===== config.mk =====
export PLATFORM = ihp-sg13g2
export DESIGN_NAME = cam_alloc
export DESIGN_NICKNAME = d
export VERILOG_FILES = /design/src/rtl/cam_alloc_pkg.sv /design/src/rtl/priority_encoder.sv /design/src/rtl/cam_alloc.sv
export SDC_FILE = /design/constraint.sdc
export NUM_CORES = 1
export LEC_CHECK = 0
export BUFFER_PORTS_ARGS = -buffer_cell sg13g2_buf_2
export CAP_MARGIN = 20
export CORE_UTILIZATION = 51
export DETAILED_ROUTE_END_ITERATION = 16
export GPL_TIMING_DRIVEN = 0
export PLACE_DENSITY = 0.9
export SLEW_MARGIN = 20
export SYNTH_ARGS = -nofsm -noshare
export SYNTH_HDL_FRONTEND = slang
export SYNTH_SLANG_ARGS = --single-unit

===== constraint.sdc =====
create_clock -name clk -period 1.4 [get_ports clk]
set_input_delay 0.07 -clock clk [delete_from_list [all_inputs] [get_ports clk]]
set_output_delay 0.07 -clock clk [all_outputs]
set_load 0.01 [all_outputs]

===== src/rtl/cam_alloc_pkg.sv =====
// Shared status codes and FSM encoding for the CAM write-side allocator.
package cam_alloc_pkg;

    localparam logic [1:0] STATUS_OK        = 2'd0;
    localparam logic [1:0] STATUS_FULL      = 2'd1;
    localparam logic [1:0] STATUS_DUP       = 2'd2;
    localparam logic [1:0] STATUS_NOT_VALID = 2'd3;

    localparam logic [2:0] ST_IDLE  = 3'd0;
    localparam logic [2:0] ST_CHECK = 3'd1;
    localparam logic [2:0] ST_MATCH = 3'd2;
    localparam logic [2:0] ST_ISSUE = 3'd3;
    localparam logic [2:0] ST_WAIT  = 3'd4;
    localparam logic [2:0] ST_RESP  = 3'd5;

    typedef enum logic [2:0] {
        StIdle  = ST_IDLE,
        StCheck = ST_CHECK,
        StMatch = ST_MATCH,
        StIssue = ST_ISSUE,
        StWait  = ST_WAIT,
        StResp  = ST_RESP
    } state_e;

endpackage


===== src/rtl/priority_encoder.sv =====
// Combinational priority encoder; LSB_PRIORITY "HIGH" picks the lowest set bit.
module priority_encoder #(
    parameter int    WIDTH        = 4,
    parameter string LSB_PRIORITY = "LOW"
) (
    input  logic [WIDTH-1:0]                          input_unencoded,
    output logic                                      output_valid,
    output logic [((WIDTH > 1) ? $clog2(WIDTH) : 1)-1:0] output_encoded,
    output logic [WIDTH-1:0]                          output_unencoded
);

    localparam int EncW = (WIDTH > 1) ? $clog2(WIDTH) : 1;

    logic [EncW-1:0] enc;
    logic            hit;

    generate
        if (LSB_PRIORITY == "HIGH") begin : g_lsb
            always_comb begin
                hit = 1'b0;
                enc = '0;
                for (int i = WIDTH - 1; i >= 0; i--) begin
                    if (input_unencoded[i]) begin
                        hit = 1'b1;
                        enc = i[EncW-1:0];
                    end
                end
            end
        end else begin : g_msb
            always_comb begin
                hit = 1'b0;
                enc = '0;
                for (int i = 0; i < WIDTH; i++) begin
                    if (input_unencoded[i]) begin
                        hit = 1'b1;
                        enc = i[EncW-1:0];
                    end
                end
            end
        end
    endgenerate

    assign output_valid     = hit;
    assign output_encoded   = enc;
    assign output_unencoded = hit ? (WIDTH'(1) << enc) : '0;

endmodule


===== src/rtl/cam_alloc.sv =====
// Write-side allocator for the SRL CAM: lowest-free slot insert, delete by address.
// Define CAM_ALLOC_DUP_CHECK_EN to reject duplicate keys through the CAM compare port.
module cam_alloc
    import cam_alloc_pkg::*;
#(
    parameter int DATA_WIDTH = 64,
    parameter int ADDR_WIDTH = 5
) (
    input  logic                       clk,
    input  logic                       rst,
    input  logic [DATA_WIDTH-1:0]      req_data,
    input  logic [ADDR_WIDTH-1:0]      req_addr,
    input  logic                       req_delete,
    input  logic                       req_valid,
    output logic                       req_ready,
    output logic [ADDR_WIDTH-1:0]      resp_addr,
    output logic [1:0]                 resp_status,
    output logic                       resp_valid,
    input  logic                       resp_ready,
    output logic [ADDR_WIDTH-1:0]      cam_write_addr,
    output logic [DATA_WIDTH-1:0]      cam_write_data,
    output logic                       cam_write_delete,
    output logic                       cam_write_enable,
    input  logic                       cam_write_busy,
    output logic [DATA_WIDTH-1:0]      cam_compare_data,
    input  logic                       cam_match,
    input  logic [ADDR_WIDTH-1:0]      cam_match_addr,
    output logic [(2**ADDR_WIDTH)-1:0] valid_map,
    output logic [ADDR_WIDTH:0]        count,
    output logic                       full,
    output logic                       empty
);

    localparam int                Slots     = 2 ** ADDR_WIDTH;
    localparam logic [ADDR_WIDTH:0] CountOne  = (ADDR_WIDTH + 1)'(1);
    localparam logic [ADDR_WIDTH:0] CountFull = (ADDR_WIDTH + 1)'(Slots);

    state_e                 state_q;
    logic [DATA_WIDTH-1:0]  data_q;
    logic [ADDR_WIDTH-1:0]  addr_q;
    logic                   delete_q;
    logic [Slots-1:0]       valid_map_q;
    logic [ADDR_WIDTH:0]    count_q;
    logic                   req_ready_q;
    logic                   resp_valid_q;
    logic [1:0]             resp_status_q;
    logic [ADDR_WIDTH-1:0]  resp_addr_q;

    logic                   free_valid;
    logic [ADDR_WIDTH-1:0]  free_addr;
    logic [Slots-1:0]       free_onehot;
    logic                   unused_enc;

    priority_encoder #(
        .WIDTH        (Slots),
        .LSB_PRIORITY ("HIGH")
    ) u_free_enc (
        .input_unencoded  (~valid_map_q),
        .output_valid     (free_valid),
        .output_encoded   (free_addr),
        .output_unencoded (free_onehot)
    );

    // Fullness comes from count, so the encoder's valid/one-hot outputs are not needed.
    assign unused_enc = free_valid ^ (^free_onehot);

`ifndef CAM_ALLOC_DUP_CHECK_EN
    logic unused_match;
    assign unused_match = cam_match ^ (^cam_match_addr);
`endif

    assign full  = (count_q == CountFull);
    assign empty = (count_q == '0);

    always_ff @(posedge clk) begin
        if (rst) begin
            state_q       <= StIdle;
            req_ready_q   <= 1'b1;
            resp_valid_q  <= 1'b0;
            resp_status_q <= STATUS_OK;
            resp_addr_q   <= '0;
            valid_map_q   <= '0;
            count_q       <= '0;
        end else begin
            case (state_q)
                StIdle: begin
                    if (req_valid) begin
                        req_ready_q <= 1'b0;
                        data_q      <= req_data;
                        addr_q      <= req_addr;
                        delete_q    <= req_delete;
                        if (!req_delete) begin
                            if (full) begin
                                resp_status_q <= STATUS_FULL;
                                resp_addr_q   <= '0;
                                resp_valid_q  <= 1'b1;
                                state_q       <= StResp;
                            end else begin
                                addr_q <= free_addr;
`ifdef CAM_ALLOC_DUP_CHECK_EN
                                state_q <= StCheck;
`else
                                state_q <= StIssue;
`endif
                            end
                        end else if (!valid_map_q[req_addr]) begin
                            resp_status_q <= STATUS_NOT_VALID;
                            resp_addr_q   <= req_addr;
                            resp_valid_q  <= 1'b1;
                            state_q       <= StResp;
                        end else begin
                            state_q <= StIssue;
                        end
                    end
                end
`ifdef CAM_ALLOC_DUP_CHECK_EN
                // CAM match is registered: give compare_data one cycle to settle.
                StCheck: state_q <= StMatch;
                StMatch: begin
                    if (cam_match) begin
                        resp_status_q <= STATUS_DUP;
                        resp_addr_q   <= cam_match_addr;
                        resp_valid_q  <= 1'b1;
                        state_q       <= StResp;
                    end else begin
                        state_q <= StIssue;
                    end
                end
`endif
                StIssue: begin
                    if (!cam_write_busy) begin
                        if (delete_q) begin
                            valid_map_q[addr_q] <= 1'b0;
                            count_q             <= count_q - CountOne;
                        end else begin
                            valid_map_q[addr_q] <= 1'b1;
                            count_q             <= count_q + CountOne;
                        end
                        state_q <= StWait;
                    end
                end
                StWait: begin
                    if (!cam_write_busy) begin
                        resp_status_q <= STATUS_OK;
                        resp_addr_q   <= addr_q;
                        resp_valid_q  <= 1'b1;
                        state_q       <= StResp;
                    end
                end
                StResp: begin
                    if (resp_ready) begin
                        resp_valid_q <= 1'b0;
                        req_ready_q  <= 1'b1;
                        state_q      <= StIdle;
                    end
                end
                default: begin
                    req_ready_q  <= 1'b1;
                    resp_valid_q <= 1'b0;
                    state_q      <= StIdle;
                end
            endcase
        end
    end

    // Enable is gated by live busy so it can never fire into a busy CAM.
    assign cam_write_enable = (state_q == StIssue) && !cam_write_busy;
    assign cam_write_addr   = addr_q;
    assign cam_write_data   = data_q;
    assign cam_write_delete = delete_q;
    assign cam_compare_data = data_q;

    assign req_ready   = req_ready_q;
    assign resp_valid  = resp_valid_q;
    assign resp_status = resp_status_q;
    assign resp_addr   = resp_addr_q;
    assign valid_map   = valid_map_q;
    assign count       = count_q;

endmodule


==> Yosys cells after proc, flatten, opt, wreduce, memory -nomap -nowiden <==
Index checks and enable logic that the tools add are counted.
{ "word_totals": {"register_bits": 120, "input_bits": 81, "out_inout_bits": 184, "word_cells": 116} }
{ "op_classes": {"n_addsub": 2, "order_cmp": 3, "n_eq_ne": 10, "mux": 70, "bitwise_logic": 8, "n_reduce_logical": 13} }
{ "ops": {"columns": ["operator", "count"], "rows": [
  ["5-bit two-way mux", 39],
  ["32-bit inverter", 2],
  ["32-bit bitwise AND", 1],
  ["32-bit two-way mux", 1],
  ["32-bit bitwise OR", 1],
  ["3-bit two-way mux", 7],
  ["5-bit by 6-bit < comparator with 1-bit output (second input constant)", 2],
  ["3-bit case mux with 4 select lines", 1],
  ["1-bit two-way mux", 10],
  ["2-bit two-way mux", 5],
  ["5-bit case mux with 2 select lines", 1],
  ["2-bit != test (second input constant)", 4],
  ["6-bit by 1-bit adder with 6-bit output (second input constant)", 1],
  ["3-bit equality test (second input constant)", 2],
  ["6-bit equality test (second input constant)", 1],
  ["6-bit zero test", 1],
  ["6-bit two-way mux", 1],
  ["3-bit != test (second input constant)", 2],
  ["3-bit AND reduction", 2],
  ["6-bit AND reduction", 1],
  ["6-bit by 1-bit subtractor with 6-bit output (second input constant)", 1],
  ["1-bit binary-select mux with 5-bit select", 1],
  ["1-bit demux with 5-bit select", 1],
  ["5-bit by 1-bit >= comparator with 1-bit output (second input constant)", 1],
  ["other kinds (13)", 17]
]} }

==> Logic depth before layout (Yosys ltp) <==
Gate-level depths: netlist of run 1.
{ "depth": {"word_depth": 35, "depth_mapped": 10, "ltp_nobuf": 8} }

==> Hierarchy <==
Synthesis of run 1 repeated with hierarchy kept, for this count alone.
{ "unflattened": {"cells_unflattened": 722, "area_unflattened_um2": 12640.8} }
{ "by_module_without_submodules": {"columns": ["mod", "instances", "cells_each", "area_each_um2", "seq_area_each_um2"], "rows": [
  ["cam_alloc", 1, 581, 10973.4, 5878.7],
  ["priority_encoder", 1, 141, 1667.4, 0.0]
]} }

==> Least setup slack after synthesis of run 1 <==
OpenSTA, ideal clock, no wires.
{ "synth_timing": {"path_type": "reg-to-reg", "start": "reg state_q[0]", "end": "reg delete_q, in the netlist cam_write_delete", "setup_time_ns": 0.122, "arrival_ns": 1.079, "t_required_ns": 1.278, "slack_ns": 0.199, "path_stages_with_launch": 9, "path_buffers": 4, "synth_period_minus_slack_ns": 1.201, "cell_sequence": "dfrbpq_1 buf_4 or2_1 buf_8 or2_1 nor2_1 buf_1 buf_2 mux2_1"} }
{ "synth_via": {"elab_chain_len": 2} }
{ "synth_lines": {"columns": ["element", "line", "source"], "rows": [
  ["from (decl)", "cam_alloc.sv:38", "state_e state_q;"],
  ["from (signal assigned)", "cam_alloc.sv:77", "state_q <= StIdle;"],
  ["from (signal assigned)", "cam_alloc.sv:97", "state_q <= StResp;"],
  ["from (signal assigned)", "cam_alloc.sv:103", "state_q <= StIssue;"],
  ["3-bit zero test", "cam_alloc.sv:85", "case (state_q)"],
  ["3-bit AND reduction (no source line)", null, null],
  ["to (signal assigned)", "cam_alloc.sv:91", "delete_q <= req_delete;"],
  ["to (decl)", "cam_alloc.sv:41", "logic delete_q;"]
]} }
Every way passes these cells.
A chain may end at the register's enable or synchronous reset.

==> Final worst setup path of run 1 <==
{ "layout_timing": {"start": "reg valid_map_q[6], in the netlist valid_map[6]", "end": "reg resp_addr_q[2], in the netlist resp_addr[2]"} }
{ "layout_via": {"elab_chain_len": 4} }
{ "layout_lines": {"columns": ["element", "line", "source"], "rows": [
  ["from (decl)", "cam_alloc.sv:42", "logic [Slots-1:0] valid_map_q;"],
  ["from (signal assigned)", "cam_alloc.sv:82", "valid_map_q <= '0;"],
  ["from (signal, indexed assignment)", "cam_alloc.sv:133", "valid_map_q[addr_q] <= 1'b0;"],
  ["from (signal, indexed assignment)", "cam_alloc.sv:136", "valid_map_q[addr_q] <= 1'b1;"],
  ["1-bit binary-select mux with 5-bit select", "cam_alloc.sv:106", "end else if (!valid_map_q[req_addr]) begin"],
  ["1-bit two-way mux (not written as such)", "cam_alloc.sv:106", null],
  ["3-bit != test (no source line)", null, null],
  ["5-bit AND reduction (no source line)", null, null],
  ["to (signal assigned)", "cam_alloc.sv:108", "resp_addr_q <= req_addr;"],
  ["to (signal assigned)", "cam_alloc.sv:145", "resp_addr_q <= addr_q;"],
  ["to (decl)", "cam_alloc.sv:47", "logic [ADDR_WIDTH-1:0] resp_addr_q;"]
]} }
Every way passes these cells. The select of a mux whose other input is x is not followed.

==> results.py, run 1 <==
metrics = {
    "timing": {
        "setup_ws_ns": -0.1560,
        "final-setup-viol-count": 11,
        "fin_crit_ns": 1.556,
        "tightest_slew_ns": 0.3839,
        "finalMaxSlewViolations": 0,
        "hold_viol": 0,
        "rsz0062_at_grt": "yes",
        "fmax_ghz": 0.6427,
        "fin_skew_ns": 0.01173,
        "finalSetupTns_ns": -0.9398,
        "period_share": 1.111,
        "maxSlewHeadroom": 0.8469,
        "fanout_violations": 1,
    },
    "floorplan": {
        "io_pins": 265,
        "core_area_mm2": 0.02222,
        "die_x_um": 186.0,
        "rows": 39,
        "die_h_um": 186.0,
        "tap_cells": 0,
        "initial_utilization": 0.5235,
        "die_area_mm2": 0.03461,
    },
    "clock_network": {
        "clkTransAtPathRegs_ns": 0.03,
        "insertion_delay_ns": 0.37,
        "cts.sinks": 120,
        "clock_path_buffers": 3,
        "cts_tree": "done",
        "cts_root_buf": "buf_8",
        "cts_max_level": 5,
        "numCtsBuffers": 49,
    },
    "run_status": {
        "status": "finished with violations",
        "failed_checks": "fanout limit, setup timing",
    },
    "synth": {
        "ys_warn_count": 1,
        "synth.area.mux_share": 0.1317,
        "syn_area_mm2": 0.01163,
        "synth_seq_cells": 120,
        "synthFlopType": "dfrbpq_1",
        "synth_cell_types": 38,
        "synth_compound_area_frac": 0.08296,
        "synth_simple_gate_area_share": 0.1775,
        "synth_comb_area_leader": "simple AND/OR/NAND/NOR gates",
        "synth-xor-area-share": 0.008735,
        "syn_inst": 656,
        "syn_area_per_cell_um2": 17.73,
        "yosysSeqAreaShare": 0.5054,
    },
    "hold_path": {
        "hold_path_class": "in2reg",
    },
    "global_route": {
        "grt_overflow": 0,
        "grt_util_all_layers": 0.1589,
        "antenna_found_initial": 0,
        "grt_pass1_wl_um": 59910,
        "grt_max_degree": 17,
        "grt_pass1_vias": 7123,
    },
    "placement": {
        "dp.cells": 1056,
        "place.gp.congestion": 0.4912,
        "port_buffers": 253,
        "place_hpwl_um": 24230,
    },
    "finish": {
        "fillers": 648,
        "area_delta_synth_final_pct": 57.18,
        "fin_cells": 1202,
        "antenna_cells": 0,
        "fin_nets": 1277,
        "drive_above_1_share": 0.3319,
    },
    "critical_path": {
        "critPathCaptureType": "register",
        "crit_path_start_kind": "register",
        "crit_path_max_fanout": 5,
        "crit_required_ns": 1.63,
        "crit_type": "reg2reg",
        "cp.arrival_ns": 1.78,
    },
    "power_and_ir_drop": {
        "leakage_nw": 461.3,
        "p_per_area_mw_per_mm2": 886.1,
        "ir_drop_uv": 13390,
    },
    "drt": {
        "post_drt_wl_per_cell_um": 40.30,
        "wl_um": 48440,
        "dr.pass1.iters": 5,
        "drtIter0Drc": 949,
        "drc_errors": 0,
        "dr_total_vias": 7824,
        "detail-route-antenna-nets": 0,
        "avgViaCountPerCell": 6.509,
    },
    "run": {
        "maxCapViolCount": 0,
    },
}
-- cell usage after synthesis (2+ instances only) --
| library cell | instances | area share |
|---|---|---|
| a22oi_1 | 7 | 0.0065 |
| nand2_1 | 29 | 0.018 |
| nand2b_1 | 10 | 0.0078 |
| inv_1 | 21 | 0.0098 |
| nor3_1 | 41 | 0.032 |
| or2_1 | 3 | 0.0023 |
| xnor2_1 | 4 | 0.0050 |
| buf_8 | 4 | 0.0081 |
| a21oi_1 | 55 | 0.043 |
| buf_4 | 5 | 0.0062 |
| buf_16 | 2 | 0.0078 |
| buf_1 | 84 | 0.052 |
| nor2_1 | 34 | 0.021 |
| mux2_1 | 69 | 0.11 |
| nand3_1 | 15 | 0.012 |
| nor3_2 | 4 | 0.0056 |
| nor2b_1 | 13 | 0.010 |
| mux2_2 | 14 | 0.024 |
| and2_1 | 10 | 0.0078 |
| dfrbpq_1 | 120 | 0.51 |
| nor4_2 | 2 | 0.0037 |
| a21o_1 | 2 | 0.0022 |
| nor2_2 | 3 | 0.0028 |
| nand2_2 | 2 | 0.0019 |
| nor4_1 | 5 | 0.0047 |
| o21ai_1 | 37 | 0.029 |
| a221oi_1 | 2 | 0.0025 |
| nand3b_1 | 2 | 0.0022 |
| buf_2 | 10 | 0.0078 |
| nand4_1 | 3 | 0.0028 |
| and3_1 | 35 | 0.038 |
| xor2_1 | 3 | 0.0037 |
-- cells in the final DEF, fill, tap and decap left out, drive strengths merged --
master         n
buf          453
tiehi        120
dfrbpq       120
mux2          83
dlygate4sd3   71
a21oi         55
nor3          45
o21ai         37
nor2          37
and3          35
nand2         31
inv           30
nand3         15
nor2b         13
nand2b        11
and2          10
a22oi          7
nor4           7
xnor2          4
or2            4
nand4          3
xor2           3
nand3b         2
a21o           2
a221oi         2
and4           1
or3            1
-- worst max-delay path, cell delays in order (launching register included) --
cell	delay, ns
dfrbpq_2	0.19
buf_8	0.08
mux2_2	0.12
o21ai_1	0.14
nor4_2	0.09
nor4_2	0.28
and3_2	0.24
buf_8	0.09
a22oi_1	0.10
o21ai_1	0.09
-- final cells by class --
class / instances / area [µm²] / area share
plain buffers: 105 / 1101 / 0.06024
clock buffers: 49 / 1504 / 0.08227
clock inverters: 8 / 43.55 / 0.002382
inverters: 22 / 125.2 / 0.006847
multi-input cells: 408 / 4783 / 0.2616
flip-flops and latches: 120 / 5888 / 0.3220
tie cells: 120 / 870.9 / 0.04763
repair buffers: 370 / 3968 / 0.2170
-- where the power goes --
part	internal, W	total, W	switching [W]
Clock	0.00340	0.00502	0.00162
Combinational	0.00208	0.00457	0.00249
Sequential	0.00588	0.00661	0.000722
-- metal layers --
layer	GRT usage	wire length, µm	vias to the layer above	share of wire
Metal5	0.001443	178	-	0.0037
Metal4	0.01498	6623	23	0.14
Metal3	0.2397	20380	758	0.42
Metal2	0.3973	21260	3766	0.44
Metal1	-	-	3277	-
-- repair_timing --
| action | 4_1_cts | 5_1_grt |
|---|---|---|
| cloned | 0 | 0 |
| gates resized for setup | 26 | 52 |
| endpoints found under the hold margin | 71 | 0 |
| pin swaps | 3 | 15 |
| setup buffers | 5 | 13 |
| endpoints found under the setup margin | 90 | 88 |
| hold buffers | 71 | 0 |
-- stage by stage --
step / instance area, µm² / setup WS [ns] / hold WS [ns] / utilization / total power, W
2_1_floorplan: 12500 / 0.1985 / 0.1988 / - / 0.008072
3_3_place_gp: 14790 / -0.005523 / 0.2252 / 0.6657 / 0.009863
3_5_place_dp: 14990 / -0.5515 / 0.2046 / 0.6748 / 0.01006
4_1_cts: 17860 / 0.002037 / 0.01009 / 0.8039 / 0.01526
5_1_grt: 18280 / -0.2065 / 0.06846 / 0.8229 / 0.01654
6_report: 18280 / -0.1560 / 0.07705 / 0.8229 / 0.01620
-- state kept, by name (all words and copies together) (netlist names) --
| name | flops |
|---|---|
| cam_write_delete | 1 |
| req_ready | 1 |
| resp_addr | 5 |
| resp_valid | 1 |
| resp_status | 2 |
| cam_compare_data | 64 |
| valid_map | 32 |
| state_q | 3 |
| count | 6 |
| cam_write_addr | 5 |
-- kinds of logic after synthesis --
group / Yosys count
buf+inv: 127
xor+xnor: 7
flops: 120
mux: 83
other cells: 1
simple gates: 215
compound gates: 103
-- path summary, 6_finish.rpt --
kind | from | end | slack (ns) | depth (start not counted)
hold reg to reg | resp_status[0]$_SDFFE_PP0P_ | resp_status[0]$_SDFFE_PP0P_ | 0.33 | 2
setup / recovery | valid_map[6]$_SDFFE_PP0P_ | resp_addr[2]$_SDFFE_PP0P_ | -0.16 | 9
hold / removal | cam_write_busy | state_q[0]$_SDFFE_PP0P_ | 0.08 | 4
setup reg to reg | valid_map[6]$_SDFFE_PP0P_ | resp_addr[2]$_SDFFE_PP0P_ | -0.16 | 9
(Power assumes the default switching activity.)
==> inputs of run 2 (changes only) <==
- CORE_UTILIZATION: 51 -> 40
- PLACE_DENSITY: 0.9 -> 0.75
==> results.py, run 2 (synthesis gave the netlist of run 1 again) <==
metrics = {
    "power_and_ir_drop": {
        "total_power_w": 0.01534,
        "ir_drop_uv": 10670,
        "leakage_nw": 810.9,
        "p_per_area_mw_per_mm2": 849.0,
    },
    "clock_network": {
        "clock_path_buffers": 3,
        "numCtsBuffers": 49,
        "clkTransAtPathRegs_ns": 0.02,
        "cts.sinks": 120,
        "cts_max_level": 5,
        "cts_root_buf": "buf_8",
        "insertion_delay_ns": 0.37,
        "cts_tree": "done",
    },
    "finish": {
        "largest_register_ffs": 64,
        "fin_util": 0.6393,
        "final_cell_mix": "buf_2 (269), tiehi (120), buf_1 (112)",
        "area_delta_synth_final_pct": 55.33,
        "final_common_cell": "buf_2",
        "antenna_cells": 0,
        "drive_above_1_share": 0.3242,
        "fin_nets": 1275,
    },
    "drt": {
        "wl_um": 36380,
        "drtIter0Drc": 433,
        "dr_total_vias": 6566,
        "dr.pass1.iters": 5,
        "avgViaCountPerCell": 5.472,
        "drc_errors": 0,
        "detail-route-antenna-nets": 0,
        "post_drt_wl_per_cell_um": 30.32,
    },
    "timing": {
        "tightest_slew_ns": 0.3125,
        "fanout_violations": 1,
        "rsz0062_at_grt": "yes",
        "hold_viol": 0,
        "fmax_ghz": 0.7373,
        "maxSlewHeadroom": 0.8754,
        "finalMaxSlewViolations": 0,
        "final-setup-viol-count": 0,
        "period_share": 0.9688,
        "fin_skew_ns": 0.01709,
        "fin_crit_ns": 1.356,
    },
    "placement": {
        "port_buffers": 253,
        "place.gp.congestion": 0.5049,
        "place_hpwl_um": 24640,
    },
    "run_status": {
        "failed_checks": "fanout limit",
        "status": "finished with violations",
    },
    "critical_path": {
        "crit_required_ns": 1.62,
        "crit_type": "reg2reg",
        "crit_top_cell": "nor4_2",
        "cp.arrival_ns": 1.58,
        "crit_path_top_delay_cell": "and3_1",
        "crit_path_max_fanout": 7,
        "critPathCaptureType": "register",
        "crit_path_start_kind": "register",
        "crit_path_max_incr_delay_ns": 0.24,
        "cp_cell_sequence": "mux2_2 > nor3_1 > nor4_2 > nor4_2 > and3_1 > a21oi_1 > o21ai_1",
    },
    "global_route": {
        "grt_util_all_layers": 0.1089,
        "grt_pass1_vias": 6590,
        "grt_pass1_wl_um": 51270,
        "grt_overflow": 0,
        "antenna_found_initial": 0,
        "grt_max_degree": 17,
    },
    "floorplan": {
        "die_area_mm2": 0.04224,
        "die_h_um": 205.5,
        "initial_utilization": 0.4116,
        "die_x_um": 205.5,
        "tap_cells": 0,
        "rows": 44,
        "io_pins": 265,
        "core_area_mm2": 0.02826,
    },
    "run": {
        "maxCapViolCount": 0,
    },
    "hold_path": {
        "hold_path_class": "in2reg",
    },
}
## run 2: changes by cell type in the layout (fill, tap and decap cells not counted), sizes merged
cell,delta
buf,-2
## run 2: worst max-delay path: cells and delay by family (launching register included)
kind | cells | cell delay (ns)
and+or+nand+nor | 4 | 0.70
AOI/OAI and AO/OA | 2 | 0.16
DFF | 1 | 0.21
muxes | 1 | 0.14
## run 2: per-layer routing
layer   vias to the layer above  global-route usage  wire length (µm)  part of all wire
Metal2                     3055              0.2726             18690              0.51
Metal3                      241              0.1698             16000              0.44
Metal4                        4            0.004640              1685             0.046
Metal5                        -                   0                 4           0.00011
Metal1                     3266                   -                 -                 -
## run 2: timing repair
action | in CTS | in global routing
pin swaps | 3 | 11
setup endpoints to repair | 87 | 84
setup buffers | 4 | 15
hold buffers | 71 | 0
gates resized for setup | 25 | 29
hold endpoints to repair | 73 | 0
## run 2: path summary, 6_finish.rpt
check                                            startpoint                     endpoint  slack [ns]  cells after the start
worst max-delay path             valid_map[16]$_SDFFE_PP0P_    resp_addr[4]$_SDFFE_PP0P_        0.04                      7
worst min-delay path                         cam_write_busy      resp_valid$_SDFFE_PP0P_        0.05                      4
worst max register to register   valid_map[16]$_SDFFE_PP0P_    resp_addr[4]$_SDFFE_PP0P_        0.04                      7
worst min register to register  resp_status[0]$_SDFFE_PP0P_  resp_status[0]$_SDFFE_PP0P_        0.30                      2
## run 2: stage by stage
| step | cell area (µm²) | hold WS (ns) | instances | TNS [ns] | setup WS [ns] |
|---|---|---|---|---|---|
| 2_1_floorplan | 12500 | 0.1988 | 775 | 0 | 0.1985 |
| 3_5_place_dp | 14990 | 0.2595 | 1056 | -22.89 | -0.5176 |
| 3_3_place_gp | 14790 | 0.2292 | 1028 | 0 | 0.009929 |
| 5_1_grt | 18070 | 0.05993 | 1200 | -0.4948 | -0.07596 |
| 4_1_cts | 17840 | 0.01400 | 1188 | 0 | 0.002726 |
| 6_report | 18070 | 0.04543 | 1200 | 0 | 0.04370 |
## run 2: where the power goes
part | internal, W | switching, W | total, W
clock network | 0.00340 | 0.00141 | 0.00481
logic | 0.00203 | 0.00209 | 0.00411
registers | 0.00589 | 0.000531 | 0.00642
## run 2: area by class of cell
class                   instances  area (µm²)
flip-flops and latches        120        5902
clock inverters                 8       43.55
inverters                      22       125.2
fillers                      1311       10190
plain buffers                 102       948.9
multi-input cells             408        4725
tie cells                     120       870.9
clock buffers                  49        1504
repair buffers                371        3948
==> inputs of run 3 (changes only) <==
- BUFFER_PORTS_ARGS: -buffer_cell sg13g2_buf_2 -> unset
- CELL_PAD_IN_SITES_DETAIL_PLACEMENT: unset -> 2
- CELL_PAD_IN_SITES_GLOBAL_PLACEMENT: unset -> 2
- DONT_BUFFER_PORTS: unset -> 1
- PLACE_DENSITY: 0.75 -> 0.9
- SETUP_SLACK_MARGIN: unset -> 0.4
==> results.py, run 3 (synthesis gave the netlist of run 1 again) <==
metrics = {
    "run_status": {
        "status": "finished with violations",
        "failed_checks": "fanout limit, setup timing",
    },
    "power_and_ir_drop": {
        "leakage_nw": 819.0,
        "ir_drop_uv": 9685,
        "p_per_area_mw_per_mm2": 852.5,
    },
    "floorplan": {
        "tap_cells": 0,
        "die_h_um": 205.5,
        "rows": 44,
        "die_area_mm2": 0.04224,
        "initial_utilization": 0.4116,
        "core_area_mm2": 0.02826,
        "io_pins": 265,
        "die_x_um": 205.5,
    },
    "finish": {
        "fin_nets": 1094,
        "final_common_cell": "buf_1",
        "largest_register_ffs": 64,
        "final_cell_mix": "buf_1 (134), tiehi (120), dfrbpq_1 (81)",
        "drive_above_1_share": 0.2915,
        "antenna_cells": 0,
        "fillers": 1446,
        "fin_area_mm2": 0.01811,
        "area_delta_synth_final_pct": 55.67,
    },
    "timing": {
        "maxSlewHeadroom": 0.8723,
        "fin_skew_ns": 0.01121,
        "fin_crit_ns": 1.623,
        "hold_viol": 0,
        "setup_ws_ns": -0.2227,
        "period_share": 1.159,
        "whs_ns": 0.02568,
        "final-setup-viol-count": 12,
        "rsz0062_at_grt": "yes",
        "fanout_violations": 1,
        "finalMaxSlewViolations": 0,
        "tightest_slew_ns": 0.3201,
        "fmax_ghz": 0.6163,
    },
    "drt": {
        "wl_metal3_um": 19900,
        "dr_total_vias": 6963,
        "wl_metal4_um": 3437,
        "avgViaCountPerCell": 6.833,
        "drc_errors": 0,
        "drtIter0Drc": 618,
        "metal2Wirelength_um": 27920,
        "detail-route-antenna-nets": 0,
        "post_drt_wl_per_cell_um": 50.30,
        "wl_um": 51260,
        "dr.pass1.iters": 5,
    },
    "run": {
        "maxCapViolCount": 0,
    },
    "placement": {
        "dp_slack_ns": -0.6372,
        "place.gp.congestion": 0.6866,
        "placed_cell_area_mm2": 0.01277,
        "place_hpwl_um": 26000,
        "port_buffers": 0,
    },
    "critical_path": {
        "cp.arrival_ns": 1.87,
        "critPathCaptureType": "register",
        "r2r_slack_ns": -0.22,
        "crit_path_max_fanout": 5,
        "crit_path_start_kind": "register",
        "crit_required_ns": 1.64,
        "crit_type": "reg2reg",
    },
    "clock_network": {
        "clkTransAtPathRegs_ns": 0.03,
        "cts.sinks": 120,
        "numCtsBuffers": 49,
        "cts_tree": "done",
        "clock_path_buffers": 3,
        "insertion_delay_ns": 0.38,
        "cts_root_buf": "buf_8",
        "cts_max_level": 5,
    },
    "global_route": {
        "grt_pass1_vias": 6730,
        "grt_util_all_layers": 0.1407,
        "antenna_found_initial": 0,
        "grt_max_degree": 17,
        "grt_overflow": 0,
        "grt_pass1_wl_um": 63890,
    },
    "hold_path": {
        "hold_path_class": "in2reg",
    },
}
run 3: changes by cell type in the layout (fill, tap and decap cells not counted), moves of 6 or more:
| cell | before | now |
|---|---|---|
| nor2_1 | 30 | 24 |
| dfrbpq_2 | 13 | 39 |
| buf_2 | 269 | 19 |
| buf_1 | 112 | 134 |
| nor3_2 | 6 | 38 |
| a21oi_2 | 0 | 35 |
| dfrbpq_1 | 107 | 81 |
| a21oi_1 | 55 | 20 |
| buf_8 | 46 | 64 |
| buf_16 | 18 | 42 |
| nor3_1 | 39 | 7 |
| nor2_2 | 7 | 13 |
run 3: repair_timing:
item | CTS | global route
endpoints found under the setup margin | 121 | 122
pin swaps | 56 | 45
hold endpoints to repair | 77 | 0
gates resized for setup | 174 | 85
setup buffers | 62 | 27
hold buffers | 72 | 0
run 3: path summary, 6_finish.rpt:
path / start / endpoint / cells after the start
min: cam_write_busy / state_q[0]$_SDFFE_PP0P_ / 4
max reg2reg: valid_map[14]$_SDFFE_PP0P_ / state_q[1]$_SDFFE_PP0P_ / 9
max: valid_map[14]$_SDFFE_PP0P_ / state_q[1]$_SDFFE_PP0P_ / 9
min reg2reg: valid_map[12]$_SDFFE_PP0P_ / valid_map[12]$_SDFFE_PP0P_ / 2
run 3: cell type report:
type,count,area [µm²],share of cell area
Sequential cell,120,5949,0.3286
Multi-Input combinational cell,408,5218,0.2882
Timing Repair Buffer,187,3003,0.1658
Clock buffer,49,1504,0.08307
Buffer,105,1374,0.07585
Tie cell,120,870.9,0.04810
Inverter,22,145.2,0.008016
Clock inverter,8,43.55,0.002405
run 3: critical path: stages (launching register included):
cell and delay (ns):
dfrbpq_2 0.23, mux2_2 0.14, o21ai_1 0.10, nor4_1 0.21, nor4_2 0.10, buf_2 0.11, o21ai_1 0.21, buf_1 0.13
nand3b_1 0.15, a21oi_1 0.12
run 3: power by group:
part	switching, W	internal (W)
Sequential	0.000960	0.00590
Combinational	0.00189	0.00169
Clock	0.00159	0.00341
Total	0.00444	0.0110
run 3: through the flow:
step | utilization | cells | total power [W] | setup TNS [ns]
2_1_floorplan | - | 775 | 0.008100 | 0
5_1_grt | 0.6407 | 1019 | 0.01590 | -2.500
4_1_cts | 0.6126 | 992 | 0.01464 | 0
3_3_place_gp | 0.4451 | 775 | 0.008807 | -0.6541
3_5_place_dp | 0.4518 | 801 | 0.009048 | -36.09
6_report | 0.6407 | 1019 | 0.01544 | -1.225
run 3: metal layers:
layer / vias to the layer above / part of all wire / global-route usage
Metal5: - / 0.000020 / 0
Metal4: 2 / 0.067 / 0.006327
Metal3: 367 / 0.39 / 0.1948
Metal2: 3691 / 0.54 / 0.3836
Metal1: 2903 / - / -
